$ cat config.mk
export PLATFORM = ihp-sg13g2
export DESIGN_NAME = axi_xbar_age_arbiter
export DESIGN_NICKNAME = d
export VERILOG_FILES = /design/src/rtl/axi_xbar_arb_pkg.sv /design/src/rtl/axi_xbar_maxsel.sv /design/src/rtl/axi_xbar_age_arbiter.sv
export SDC_FILE = /design/constraint.sdc
export NUM_CORES = 1
export LEC_CHECK = 0
export ABC_AREA = 1
export BUFFER_PORTS_ARGS = -buffer_cell sg13g2_buf_4
export CORE_AREA = 20 20 157 160
export CTS_CLUSTER_DIAMETER = 50
export DETAILED_ROUTE_END_ITERATION = 12
export DIE_AREA = 0 0 177 180
export PLACE_DENSITY = 0.62
export SLEW_MARGIN = 20
export SYNTH_ARGS = -nofsm -noshare
export SYNTH_HDL_FRONTEND = slang
export SYNTH_HIERARCHICAL = 1
export SYNTH_SLANG_ARGS = --single-unit
$ cat constraint.sdc
create_clock -name clk_i -period 6.8 [get_ports clk_i]
set_input_delay 1.36 -clock clk_i [delete_from_list [all_inputs] [get_ports clk_i]]
set_output_delay 1.36 -clock clk_i [all_outputs]
set_load 0.02 [all_outputs]
$ cat src/rtl/axi_xbar_arb_pkg.sv
// Shared types and helpers for the AXI crossbar output-port age/QoS arbiter.
// Default widths live here so the top and its sub-blocks agree.
package axi_xbar_arb_pkg;

    localparam int unsigned ARB_NUM_REQ = 8;
    localparam int unsigned ARB_IDX_W   = 3;
    localparam int unsigned ARB_QOS_W   = 4;
    localparam int unsigned ARB_AGE_W   = 4;
    localparam int unsigned KEY_W       = 1 + ARB_QOS_W + ARB_AGE_W;

    typedef enum logic [0:0] {
        ARB_IDLE,
        ARB_BUSY
    } arb_state_e;

    function automatic logic [ARB_NUM_REQ-1:0] onehot(input logic [ARB_IDX_W-1:0] idx);
        logic [ARB_NUM_REQ-1:0] oh;
        oh      = '0;
        oh[idx] = 1'b1;
        return oh;
    endfunction

endpackage

$ cat src/rtl/axi_xbar_maxsel.sv
// Combinational balanced max-select tree: returns the largest key and its index.
// Equal keys resolve toward the lower index at every node.
module axi_xbar_maxsel #(
    parameter int unsigned NUM_IN = 8,
    parameter int unsigned KEY_W  = 9,
    parameter int unsigned IDX_W  = 3
) (
    input  logic [NUM_IN*KEY_W-1:0] keys_i,
    output logic [KEY_W-1:0]        max_key_o,
    output logic [IDX_W-1:0]        max_idx_o
);

    localparam int unsigned Leaves = 1 << IDX_W;
    localparam int unsigned Nodes  = 2 * Leaves - 1;

    // Heap layout: node n has children 2n+1 (left, lower index) and 2n+2 (right).
    logic [KEY_W-1:0] node_key [Nodes];
    logic [IDX_W-1:0] node_idx [Nodes];

    always_comb begin
        for (int i = 0; i < Leaves; i++) begin
            if (i < NUM_IN) begin
                node_key[Leaves-1+i] = keys_i[i*KEY_W +: KEY_W];
                node_idx[Leaves-1+i] = IDX_W'(i);
            end else begin
                node_key[Leaves-1+i] = '0;
                node_idx[Leaves-1+i] = IDX_W'(NUM_IN - 1);
            end
        end
        for (int n = Leaves - 2; n >= 0; n--) begin
            if (node_key[2*n+2] > node_key[2*n+1]) begin
                node_key[n] = node_key[2*n+2];
                node_idx[n] = node_idx[2*n+2];
            end else begin
                node_key[n] = node_key[2*n+1];
                node_idx[n] = node_idx[2*n+1];
            end
        end
    end

    assign max_key_o = node_key[0];
    assign max_idx_o = node_idx[0];

endmodule

$ cat src/rtl/axi_xbar_age_arbiter.sv
// Output-port arbiter: strict QoS, then oldest request wins; the grant is registered
// and held until the owning transaction acks.
module axi_xbar_age_arbiter
    import axi_xbar_arb_pkg::*;
#(
    parameter int unsigned NUM_REQ = ARB_NUM_REQ,
    parameter int unsigned IDX_W   = ARB_IDX_W,
    parameter int unsigned QOS_W   = ARB_QOS_W,
    parameter int unsigned AGE_W   = ARB_AGE_W
) (
    input  logic                     clk_i,
    input  logic                     rst_i,
    input  logic [NUM_REQ-1:0]       req_i,
    input  logic [NUM_REQ*QOS_W-1:0] qos_i,
    input  logic                     ack_i,
    output logic [NUM_REQ-1:0]       grant_o,
    output logic                     grant_valid_o,
    output logic [IDX_W-1:0]         grant_index_o
);

    localparam int unsigned KeyW = 1 + QOS_W + AGE_W;
    localparam logic [AGE_W-1:0] AgeMax = '1;

    arb_state_e         state_q, state_d;
    logic [NUM_REQ-1:0] grant_q, grant_d;
    logic [IDX_W-1:0]   index_q, index_d;
    logic               valid_q, valid_d;
    logic [AGE_W-1:0]   age_q [NUM_REQ];
    logic [AGE_W-1:0]   age_d [NUM_REQ];

    logic [NUM_REQ*KeyW-1:0] keys;
    logic [KeyW-1:0]         win_key;
    logic [IDX_W-1:0]        win_idx;
    logic                    launch;
    logic                    unused_key_bits;

    always_comb begin
        for (int i = 0; i < NUM_REQ; i++) begin
            keys[i*KeyW +: KeyW] = {req_i[i], qos_i[i*QOS_W +: QOS_W], age_q[i]};
        end
    end

    axi_xbar_maxsel #(
        .NUM_IN (NUM_REQ),
        .KEY_W  (KeyW),
        .IDX_W  (IDX_W)
    ) u_maxsel (
        .keys_i    (keys),
        .max_key_o (win_key),
        .max_idx_o (win_idx)
    );

    // Only the key MSB matters here: it is set iff some requester is active.
    assign unused_key_bits = ^win_key[KeyW-2:0];

    always_comb begin
        state_d = state_q;
        grant_d = grant_q;
        index_d = index_q;
        valid_d = valid_q;
        launch  = 1'b0;
        case (state_q)
            ARB_IDLE: begin
                if (win_key[KeyW-1]) begin
                    launch  = 1'b1;
                    grant_d = onehot(win_idx);
                    index_d = win_idx;
                    valid_d = 1'b1;
                    state_d = ARB_BUSY;
                end
            end
            ARB_BUSY: begin
                if (ack_i) begin
                    grant_d = '0;
                    index_d = '0;
                    valid_d = 1'b0;
                    state_d = ARB_IDLE;
                end
            end
            default: state_d = ARB_IDLE;
        endcase
    end

    // The owner's age stays cleared for the whole tenure, including the ack edge.
    always_comb begin
        for (int i = 0; i < NUM_REQ; i++) begin
            if (!req_i[i] || (launch && win_idx == IDX_W'(i)) ||
                (state_q == ARB_BUSY && grant_q[i])) begin
                age_d[i] = '0;
            end else if (age_q[i] != AgeMax) begin
                age_d[i] = age_q[i] + 1'b1;
            end else begin
                age_d[i] = age_q[i];
            end
        end
    end

    always_ff @(posedge clk_i) begin
        if (rst_i) begin
            state_q <= ARB_IDLE;
            grant_q <= '0;
            index_q <= '0;
            valid_q <= 1'b0;
            for (int i = 0; i < NUM_REQ; i++) begin
                age_q[i] <= '0;
            end
        end else begin
            state_q <= state_d;
            grant_q <= grant_d;
            index_q <= index_d;
            valid_q <= valid_d;
            for (int i = 0; i < NUM_REQ; i++) begin
                age_q[i] <= age_d[i];
            end
        end
    end

    assign grant_o       = grant_q;
    assign grant_valid_o = valid_q;
    assign grant_index_o = index_q;

endmodule

# Word level (Yosys, flattened, before mapping)

Memories as Yosys holds them, arrays and structs flattened.
Cells that the tools add are included.

$add $sub $neg: 8
Reduce and logical (&&, ||, !) cells: 43
Magnitude comparators: 9
Eq/ne operators: 17
Bitwise logic cells: 9
Multiplexer cells: 56

Operators with widths:

| kind                                                                                | number |
|---|---|
| 4-bit two-way mux                                                                   | 24 |
| 9-bit > comparator                                                                  | 7 |
| 9-bit two-way mux                                                                   | 7 |
| 4-bit by 1-bit adder with 4-bit output, second input constant                       | 8 |
| 4-bit inequality test, second input constant                                        | 8 |
| 1-bit logical AND                                                                   | 17 |
| 1-bit logical OR                                                                    | 16 |
| 8-bit two-way mux                                                                   | 2 |
| 8-bit one-hot mux with 2 select lines                                               | 1 |
| 1-bit two-way mux                                                                   | 13 |
| 3-bit equality test, second input constant                                          | 4 |
| 3-bit two-way mux                                                                   | 3 |
| 1-bit logical NOT                                                                   | 8 |
| 1-bit bitwise OR                                                                    | 8 |
| 3-bit by 2-bit equality test with 1-bit output, second input constant               | 2 |
| 3-bit one-hot mux with 2 select lines                                               | 1 |
| 3-bit by 4-bit less-than comparator with 1-bit output, second input constant        | 1 |
| 2-bit two-way mux                                                                   | 2 |
| 1-bit one-hot mux with 2 select lines                                               | 2 |
| 1-bit demux with 3-bit select                                                       | 1 |
| 3-bit by 1-bit equality test with 1-bit output, second input constant               | 1 |
| 3-bit by 1-bit greater-or-equal comparator with 1-bit output, second input constant | 1 |
| 3-bit logical NOT                                                                   | 1 |
| 2-bit by 1-bit inequality test with 1-bit output, second input constant             | 1 |
| other kinds (3)                                                                     | 3 |

Bits in registers: 13
Word-level logic and storage cells: 147
RAM bits: 32
Input port bits: 43
Memories: 1
Output and inout bits: 12

Memory list:

| name  | words | bits a word | read ports | clocked after memory_dff | write ports | RTL line                   | source |
|---|---|---|---|---|---|---|---|
| age_q | 8     | 4           | 8          | 0                        | 8           | axi_xbar_age_arbiter.sv:28 | `logic [AGE_W-1:0] age_q [NUM_REQ];` |

# Depth between registers and ports, before layout

Gate-level depths: netlist (run 1).
An unclocked memory read counts as a cell.

Depth after elaboration: 14
Depth in mapped cells: 45
Mapped depth without buffers: 44

# Modules after synthesis

Netlist (run 1), hierarchy kept.

By module, submodules not included:

| module               | cells an instance | area an instance (um2) | seq. area each (um2) | times used |
|---|---|---|---|---|
| axi_xbar_maxsel      | 497               | 4,281.0                | 0.0                  | 1 |
| axi_xbar_age_arbiter | 254               | 4,037.0                | 2,204.5              | 1 |

# Worst setup path before layout (run 1)

OpenSTA, ideal clock, no wires.

Path type: in2reg
Start point: in qos_i[8]
End point: mem age_q[0][13] (netlist name)
Path slack: 2,874 ps
Required time: 6,682 ps
Cell stages on the path: 33
Data arrival time: 3,808 ps
Setup time: 118 ps
Path buffers: 5
Path through: inv_1 > a22oi_1 > nand2_1 > nor4_2 > nand4_1 > buf_2 > nand2_2 > buf_8 > nand2_1 > o21ai_1 > nor2_1 > nor4_1 > nand2_1 > or3_1 > buf_4 > nand2_2 > buf_8 > nand2_1 > o21ai_1 > nor2_2 > nor2b_2 > nand2_2 > nor3_2 > nand2_2 > nand2_2 > buf_8 > nand2_2 > nand2_2 > inv_1 > nor2_1 > nand3_1 > nand2_2 > nor2_1

RTL lines:

| what            | RTL line                   | source |
|---|---|---|
| start, declared | axi_xbar_age_arbiter.sv:14 | `input logic [NUM_REQ*QOS_W-1:0] qos_i,` |
| end, declared   | axi_xbar_age_arbiter.sv:28 |  |

==> out/results.ini, run 1 <==
[critical_path]
reg2reg_slack_ns=3.26
critPathSlowestCell=nand4_1
cp_common_cell=nand2_1
required_ns=6.92
path_buf_inv=7
cp-endpoint=age_q[0][6]
critPathArrivalTime_ns=4.52
crit_family=simple AND/OR/NAND/NOR gates
worstSetupStartpointType=primary input
critical_path_class=primary input to register
cp.depth=32
r2r_cells=31
cp_max_fo=8
endpoint_kind=register
critPathMaxStageDelay_ns=0.26
startpoint=qos_i[8]
regToRegEndpoint=age_q[0][6]
r2r-start=age_q[0][10]

[power]
power.share.switching_pct=33.6
power.share.clock_pct=13.8
power_switching_mw=0.286
vdd_drop_max_mv=3.63
powerDensity_nw_per_um2=93.4
power_frac_comb_pct=38.0
intPower_mw=0.565
seqPwrFrac_pct=48.3
leakage_nw=623

[floorplanning]
io_pins=55
die_area_sq_um=31900
rows=36
start_util_pct=43.2
die_w_um=177
die_h_um=180
tap_cells=0
core_sq_um=18600

[clock_network]
htreeDepth=3
holdBufCountCts=0
cts_tree=built
cts_setup_buffers=0
cts_root_buf=buf_4
cts_buffer_depth=2
clkTransAtPathRegs_ns=0.05
post_cts_resize_count=0
cts_inserted_buffers=9
cts.sinks=45
worstSkewPairLatency_ns=0.24

[timing]
finClkSkew_ns=0.00785
rsz0062_at_grt=no
tns_ns=0
drv_fanout=0
period_minus_slack_ns=4.39
fin_crit_sh_pct=64.6
slew_headroom_pct=88.0
worstMarginPinSlew_ns=0.300
finalSetupViolCount=0
hold_viol=0
slew_violations=0
fmax_ghz=0.228

[outcome]
status=complete, no violations

[run]
maxCapViolCount=0

[logic_synthesis]
synth_cells=723
yosysWarnings=4
mappedNetlistArea_sq_um=8050
syn_avg_cell_area_sq_um=11.1

[finish]
regArea_sq_um=2200
nets=876
n_fill_cell=1187
drive_gt1_share_pct=18.1
insertedDiodeCount=0
multi_input_area_sq_um=4910
stdcell_area_sq_um=9120
syn_to_final_growth_pct=13.3

[drt]
drc_errors=0
wire_per_inst_um=19.4
drtIter0Drc=217
dr_total_vias=4626
routed_wl_um=16200
drtPass1Iterations=4
avgViaCountPerCell=5.55
antenna_left=0

[grt]
antenna_found_initial=0
grt_max_degree=9
grt_pass1_wl_um=26400
track_usage_pct=6.90
grt.overflow.total=0
grt_pass1_vias=4556

[placement]
hpwl_um=13400
placed_area_sq_um=8970
gp_congestion=0.518
numPortBuffers=54

[worst_hold_path]
holdCritStartpoint=grant_valid_o
hold_class=register to register

==> state kept, by name (all words and copies together), names as in the netlist <==
| register | flops |
|---|---|
| grant_o | 8 |
| state_q | 1 |
| grant_valid_o | 1 |
| grant_index_o | 3 |
| age_q | 32 |
==> per-stage QoR <==
step | worst slack [ns] | util, % | std cells | hold WS (ns) | total power, mW
floorplan | 2.92 | - | 767 | 0.308 | 0.673
finish | 2.41 | 49.0 | 834 | 0.297 | 0.852
global route | 2.10 | 49.0 | 834 | 0.333 | 0.908
detailed placement | 2.18 | 48.2 | 822 | 0.290 | 0.739
CTS | 2.43 | 49.0 | 834 | 0.304 | 0.857
global placement | 2.27 | 48.2 | 822 | 0.283 | 0.733
==> layout make-up <==
cell class                      count  share of cell area [%]
Clock inverter                      3                   0.179
Multi-Input combinational cell    555                    53.9
Inverter                          106                    6.82
Timing Repair Buffer               71                    9.95
Sequential cell                    45                    24.2
Tie cell                           45                    3.58
Clock buffer                        9                    1.43
==> placed cells by master (no fill, tap or decap) <==
| cell type | count |
|---|---|
| nand2_2 | 54 |
| nor2_2 | 9 |
| nor4_1 | 2 |
| nor2b_2 | 3 |
| nand3b_1 | 10 |
| buf_1 | 17 |
| inv_4 | 5 |
| nor4_2 | 1 |
| or2_1 | 1 |
| nor3_1 | 1 |
| inv_1 | 94 |
| buf_4 | 63 |
| nand4_1 | 10 |
| a21oi_2 | 1 |
| o21ai_1 | 31 |
| xor2_1 | 8 |
| a221oi_1 | 1 |
| or3_1 | 1 |
| a21oi_1 | 28 |
| nand2b_2 | 3 |
| dfrbpq_1 | 45 |
| nor2b_1 | 22 |
| nor2_1 | 83 |
| inv_2 | 10 |
| nor3_2 | 2 |
| mux2_1 | 1 |
| nand2b_1 | 11 |
| and2_1 | 2 |
| nand3_1 | 53 |
| a21o_1 | 7 |
| nand2_1 | 185 |
| a22oi_1 | 25 |
| tiehi | 45 |
==> routing by layer <==
metal / track usage [%] / vias up / wire length (um)
Metal3: 10.4 / 105 / 6900
Metal1: - / 2493 / -
Metal4: 0 / 0 / 391
Metal5: 0 / - / 0
Metal2: 18.0 / 2028 / 8860
==> power by group through the flow <==
stage,clock network [mW],logic (mW),registers [mW]
4_1_cts,0.122,0.324,0.411
5_1_grt,0.131,0.364,0.414
3_5_place_dp,0,0.323,0.416
2_1_floorplan,0,0.256,0.417
3_3_place_gp,0,0.318,0.416
6_report,0.117,0.324,0.411
==> tightest hold or removal path, stage by stage (launching register included) <==
cell	delay (ns)
dfrbpq_1	0.19
inv_1	0.03
a21oi_1	0.05
==> worst min path at each step <==
| stage | end | slack, ns | cells past startpoint |
|---|---|---|---|
| final | grant_valid_o | 0.30 | 2 |
| after global routing | grant_valid_o | 0.33 | 2 |
| after CTS | grant_valid_o | 0.30 | 2 |
| after detailed placement | grant_valid_o | 0.29 | 2 |
| after global placement | grant_valid_o | 0.28 | 2 |
| after floorplan | state_q | 0.31 | 2 |
(Power assumes the default switching activity.)
==> run 2, diff against run 1 <==
- PLACE_DENSITY: 0.62 -> 0.65
- clock period: 6.8 -> 3.95 ns (I/O delays scaled with it)
==> run 2 against run 1 <==
First-iteration DRC count fell by 3.2%. Via count up 1.2%. Design area increased by 0.42%. Largest cell class unchanged. Total power is 72% higher.
==> out/results.ini, run 2 (synthesis results as in run 1) <==
[finish]
layout_commonest_cell=nand2_1
nets=879
largest_reg_flops=32
n_fill_cell=1206
final_cell_mix=nand2_1, inv_1, nor2_1, buf_4, nand2_2
stdcell_count=837
syn_to_final_growth_pct=13.8
drive_gt1_share_pct=18.4
insertedDiodeCount=0
regMostFlops=age_q

[timing]
slew_headroom_pct=88.9
hold_viol=0
tns_ns=0
worstMarginPinSlew_ns=0.279
worst_slack_ns=0.337
fmax_ghz=0.277
drv_fanout=0
rsz0062_at_grt=no
period_minus_slack_ns=3.61
fin_crit_sh_pct=91.5
finalSetupViolCount=0
slew_violations=0
finClkSkew_ns=0.00455
hold_ws_ns=0.299

[placement]
dp.cells=825
gp_congestion=0.563
hpwl_um=14000
numPortBuffers=54
preCtsSetupSlack_ns=0.126

[critical_path]
critical_path_class=primary input to register
worstSetupStartpointType=primary input
required_ns=4.07
cp_common_cell=nand2_2
critPathMaxStageDelay_ns=0.23
critPathSlowestCell=o21ai_1
regToRegEndpoint=age_q[1][6]
cp_max_fo=8
r2r_cells=35
endpoint_kind=register
startpoint=qos_i[10]
r2r-start=age_q[1][12]
cp.depth=32
crit_family=simple AND/OR/NAND/NOR gates
critPathArrivalTime_ns=3.73
cp-endpoint=age_q[1][6]
reg2reg_slack_ns=0.65
path_buf_inv=5

[power]
seqPwrFrac_pct=48.3
power_frac_comb_pct=38.5
intPower_mw=0.977
vdd_drop_max_mv=3.02
leakage_nw=619
powerDensity_nw_per_um2=160
power.share.clock_pct=13.2
power.share.switching_pct=33.3
power_mw=1.47
power_switching_mw=0.489

[clock_network]
cts_buffer_depth=2
cts_root_buf=buf_4
cts.sinks=45
worstSkewPairLatency_ns=0.23
cts_inserted_buffers=9
clkTransAtPathRegs_ns=0.05
cts_setup_buffers=0
holdBufCountCts=0
htreeDepth=3
post_cts_resize_count=0
cts_tree=built

[drt]
wire_per_inst_um=19.9
dr_total_vias=4680
drtIter0Drc=210
avgViaCountPerCell=5.59
antenna_left=0
routed_wl_um=16600
drc_errors=0
drtPass1Iterations=5

[grt]
antenna_found_initial=0
grt_pass1_vias=4594
grt_pass1_wl_um=27200
track_usage_pct=7.14
grt.overflow.total=0
grt_max_degree=9

[outcome]
status=complete, no violations

[floorplanning]
die_w_um=177
start_util_pct=43.2
die_area_sq_um=31900
rows=36
die_h_um=180
io_pins=55
tap_cells=0
core_sq_um=18600

[run]
maxCapViolCount=0

[worst_hold_path]
hold_class=register to register

[run 2: cell count changes in the layout (fill, tap and decap cells not counted)]
cell	previous run	this run
buf_4	63	65
buf_2	0	1
[run 2: area by class of cell]
| class | count | area, sq um | share of cell area [%] |
|---|---|---|---|
| Sequential cell | 45 | 2200 | 24.1 |
| Tie cell | 45 | 327 | 3.57 |
| Timing Repair Buffer | 74 | 945 | 10.3 |
| Inverter | 106 | 622 | 6.79 |
| Clock buffer | 9 | 131 | 1.43 |
| Multi-Input combinational cell | 555 | 4910 | 53.6 |
| Clock inverter | 3 | 16.3 | 0.178 |
[run 2: layer usage]
metal	wire length [um]	part of all wire, %	GRT usage, %	vias up
Metal5	0	0	0	-
Metal4	577	3.5	0.0975	0
Metal3	6810	41	10.7	105
Metal2	9260	56	18.5	2077
Metal1	-	-	-	2498
[run 2: worst min path at each step]
stage,to,slack [ns],start,cells after the start
CTS,grant_valid_o,0.30,grant_valid_o,2
detailed placement,grant_valid_o,0.29,grant_valid_o,2
finish,grant_valid_o,0.30,grant_valid_o,2
global placement,grant_valid_o,0.28,grant_valid_o,2
global route,grant_valid_o,0.32,grant_valid_o,2
floorplan,state_q,0.31,state_q,2
[run 2: power by group through the flow]
stage | logic, mW | registers [mW] | clock network [mW]
final | 0.564 | 0.708 | 0.194
after CTS | 0.566 | 0.708 | 0.201
after detailed placement | 0.562 | 0.717 | 0
after global placement | 0.555 | 0.716 | 0
after global routing | 0.635 | 0.713 | 0.217
after floorplan | 0.441 | 0.718 | 0
[run 2: worst register-to-register path, delay by kind of cell (launching register included)]
family	cells	stage delay (ns)
flip-flops	1	0.28
AND/OR/NAND/NOR	27	2.10
buffers and inverters	5	0.46
AO/OA/AOI/OAI	3	0.36
[run 2: stage by stage]
| stage | util (%) | cell area, sq um |
|---|---|---|
| 4_1_cts | 49.2 | 9160 |
| 2_1_floorplan | - | 8370 |
| 6_report | 49.2 | 9160 |
| 5_1_grt | 49.2 | 9160 |
| 3_3_place_gp | 48.4 | 9010 |
| 3_5_place_dp | 48.4 | 9010 |
==> run 3, diff against run 2 <==
- CORE_AREA: 20 20 157 160 -> 20 20 151 154
- DIE_AREA: 0 0 177 180 -> 0 0 171 174
- PLACE_DENSITY: 0.65 -> 0.64
- SYNTH_HIERARCHICAL: 1 -> unset
==> run 3 against run 2 <==
Non-clock buffer count fell by 3. Flip-flop and latch count stayed put. Maximum frequency rose by 2.1%. Clock skew up 0.0053 ns. Sequential power shrank 3.7%. Critical endpoint is now age_q[0][14]. First-iteration DRC count is 4.8% higher. Register-to-register slack improved by 0.07 ns.
==> out/results.ini, run 3 <==
[clock_network]
htreeDepth=3
cts_tree=built
holdBufCountCts=0
post_cts_resize_count=0
cts_inserted_buffers=9
cts.sinks=45
cts_setup_buffers=0
clkTransAtPathRegs_ns=0.05
worstSkewPairLatency_ns=0.23
cts_root_buf=buf_4
cts_buffer_depth=2

[drt]
routed_wl_um=15300
drtIter0Drc=220
drtPass1Iterations=4
antenna_left=0
wire_per_inst_um=19.2
dr_total_vias=4332
avgViaCountPerCell=5.44
drc_errors=0

[floorplanning]
core_sq_um=16800
io_pins=55
die_area_sq_um=29800
die_w_um=171
die_h_um=174
rows=34
start_util_pct=44.7
tap_cells=0

[power]
power_switching_mw=0.411
powerDensity_nw_per_um2=153
power_mw=1.33
vdd_drop_max_mv=5.89
seqPwrFrac_pct=51.3
power.share.switching_pct=30.9
power_frac_comb_pct=33.6
leakage_nw=532
intPower_mw=0.917
power.share.clock_pct=15.1

[critical_path]
critPathSlowestCell=o21ai_1
critPathMaxStageDelay_ns=0.18
cp_common_cell=nand2_1
critPathArrivalTime_ns=3.66
cp_max_fo=7
required_ns=4.07
critical_path_class=primary input to register
worstSetupStartpointType=primary input
endpoint_kind=register

[grt]
grt_pass1_wl_um=24800
grt.overflow.total=0
antenna_found_initial=0
grt_pass1_vias=4255
grt_max_degree=9
track_usage_pct=7.05

[timing]
period_minus_slack_ns=3.54
hold_ws_ns=0.308
finClkSkew_ns=0.00990
hold_viol=0
drv_fanout=0
finalSetupViolCount=0
rsz0062_at_grt=no
tns_ns=0
slew_violations=0
fin_crit_sh_pct=89.6
slew_headroom_pct=89.7
fmax_ghz=0.282
worstMarginPinSlew_ns=0.259

[logic_synthesis]
synth.top_cell.area_share_pct=29.4
synthSimpleGateAreaFrac_pct=45.8
synth_most_common_cell=nand2_1
synthTopCellsByArea=dfrbpq_1, nand2_1, nor2_1
synth_comb_area_leader=simple AND/OR/NAND/NOR gates
synth_mux_area_share_pct=0
synth_compound_area_share_pct=12.5
synth-seq-area-share_pct=29.4
synth_ff_type=dfrbpq_1
yosys.area.top_type=dfrbpq_1
synth_commonest_cells=nand2_1, inv_1, nor2_1
yosysWarnings=1
synth-xor-area-share_pct=1.74
synth_cells=685
synth_seq_cells=45
mappedNetlistArea_sq_um=7500
synth.distinct_cells=32
syn_avg_cell_area_sq_um=10.9

[placement]
dp.cells=785
placed_area_sq_um=8510
numPortBuffers=54
gp_congestion=0.499
hpwl_um=13000

[finish]
nets=839
syn_to_final_growth_pct=15.4
drive_gt1_share_pct=15.9
insertedDiodeCount=0
final_cell_mix=nand2_1, inv_1, nor2_1, buf_4, a21oi_1
largest_reg_flops=32
stdcell_area_sq_um=8660
regMostFlops=age_q
layout_commonest_cell=nand2_1
stdcell_count=797

[outcome]
status=complete, no violations

[worst_hold_path]
hold_class=register to register

[run]
maxCapViolCount=0

==> run 3: cell families (layout without fill, tap and decap cells) <==
| family | Yosys count | in the layout |
|---|---|---|
| AND/OR/NAND/NOR | 420 | 420 |
| buffers and inverters | 112 | 180 |
| AO/OA/AOI/OAI | 98 | 98 |
| flip-flops | 45 | 45 |
| XOR/XNOR | 9 | 9 |
| other | 1 | 45 |
==> run 3: layer usage <==
| metal | part of all wire, % | vias to the layer above | GRT usage, % | wire [um] |
|---|---|---|---|---|
| Metal2 | 55 | 1875 | 18.1 | 8410 |
| Metal5 | 0 | - | 0 | 0 |
| Metal1 | - | 2368 | - | - |
| Metal4 | 3.6 | 0 | 0 | 547 |
| Metal3 | 41 | 89 | 10.8 | 6310 |
==> run 3: final cells by class <==
type / instances / area (sq um)
Multi-Input combinational cell: 527 / 4510
Tie cell: 45 / 327
Fill cell: 1078 / 8120
Clock inverter: 3 / 16.3
Sequential cell: 45 / 2200
Timing Repair Buffer: 71 / 913
Inverter: 97 / 559
Clock buffer: 9 / 131
==> run 3: path summary, 6_finish.rpt <==
path | start | end | slack [ns] | depth (start not counted)
worst max-delay path | qos_i[30] | age_q[0][14] | 0.41 | 37
worst min-delay path | grant_index_o[0] | grant_index_o[0] | 0.31 | 2
worst max register to register | age_q[0][12] | age_q[0][14] | 0.72 | 36
worst min register to register | grant_index_o[0] | grant_index_o[0] | 0.31 | 2
==> run 3: stage by stage <==
step | utilization, % | setup WS (ns)
2_1_floorplan | - | 0.818
3_3_place_gp | 50.7 | 0.265
3_5_place_dp | 50.7 | 0.159
4_1_cts | 51.6 | 0.398
5_1_grt | 51.6 | 0.0324
6_report | 51.6 | 0.410
==> run 3: power by group through the flow <==
stage	clock network [mW]	logic (mW)	registers [mW]
2_1_floorplan	0	0.327	0.693
3_3_place_gp	0	0.440	0.690
3_5_place_dp	0	0.446	0.691
4_1_cts	0.208	0.448	0.681
5_1_grt	0.225	0.503	0.684
6_report	0.200	0.447	0.682
==> run 3: worst max-delay path, delay by kind of cell <==
| family | cells | cell delay, ns |
|---|---|---|
| buffers and inverters | 4 | 0.40 |
| AOI/OAI and AO/OA | 1 | 0.18 |
| and+or+nand+nor | 32 | 2.27 |
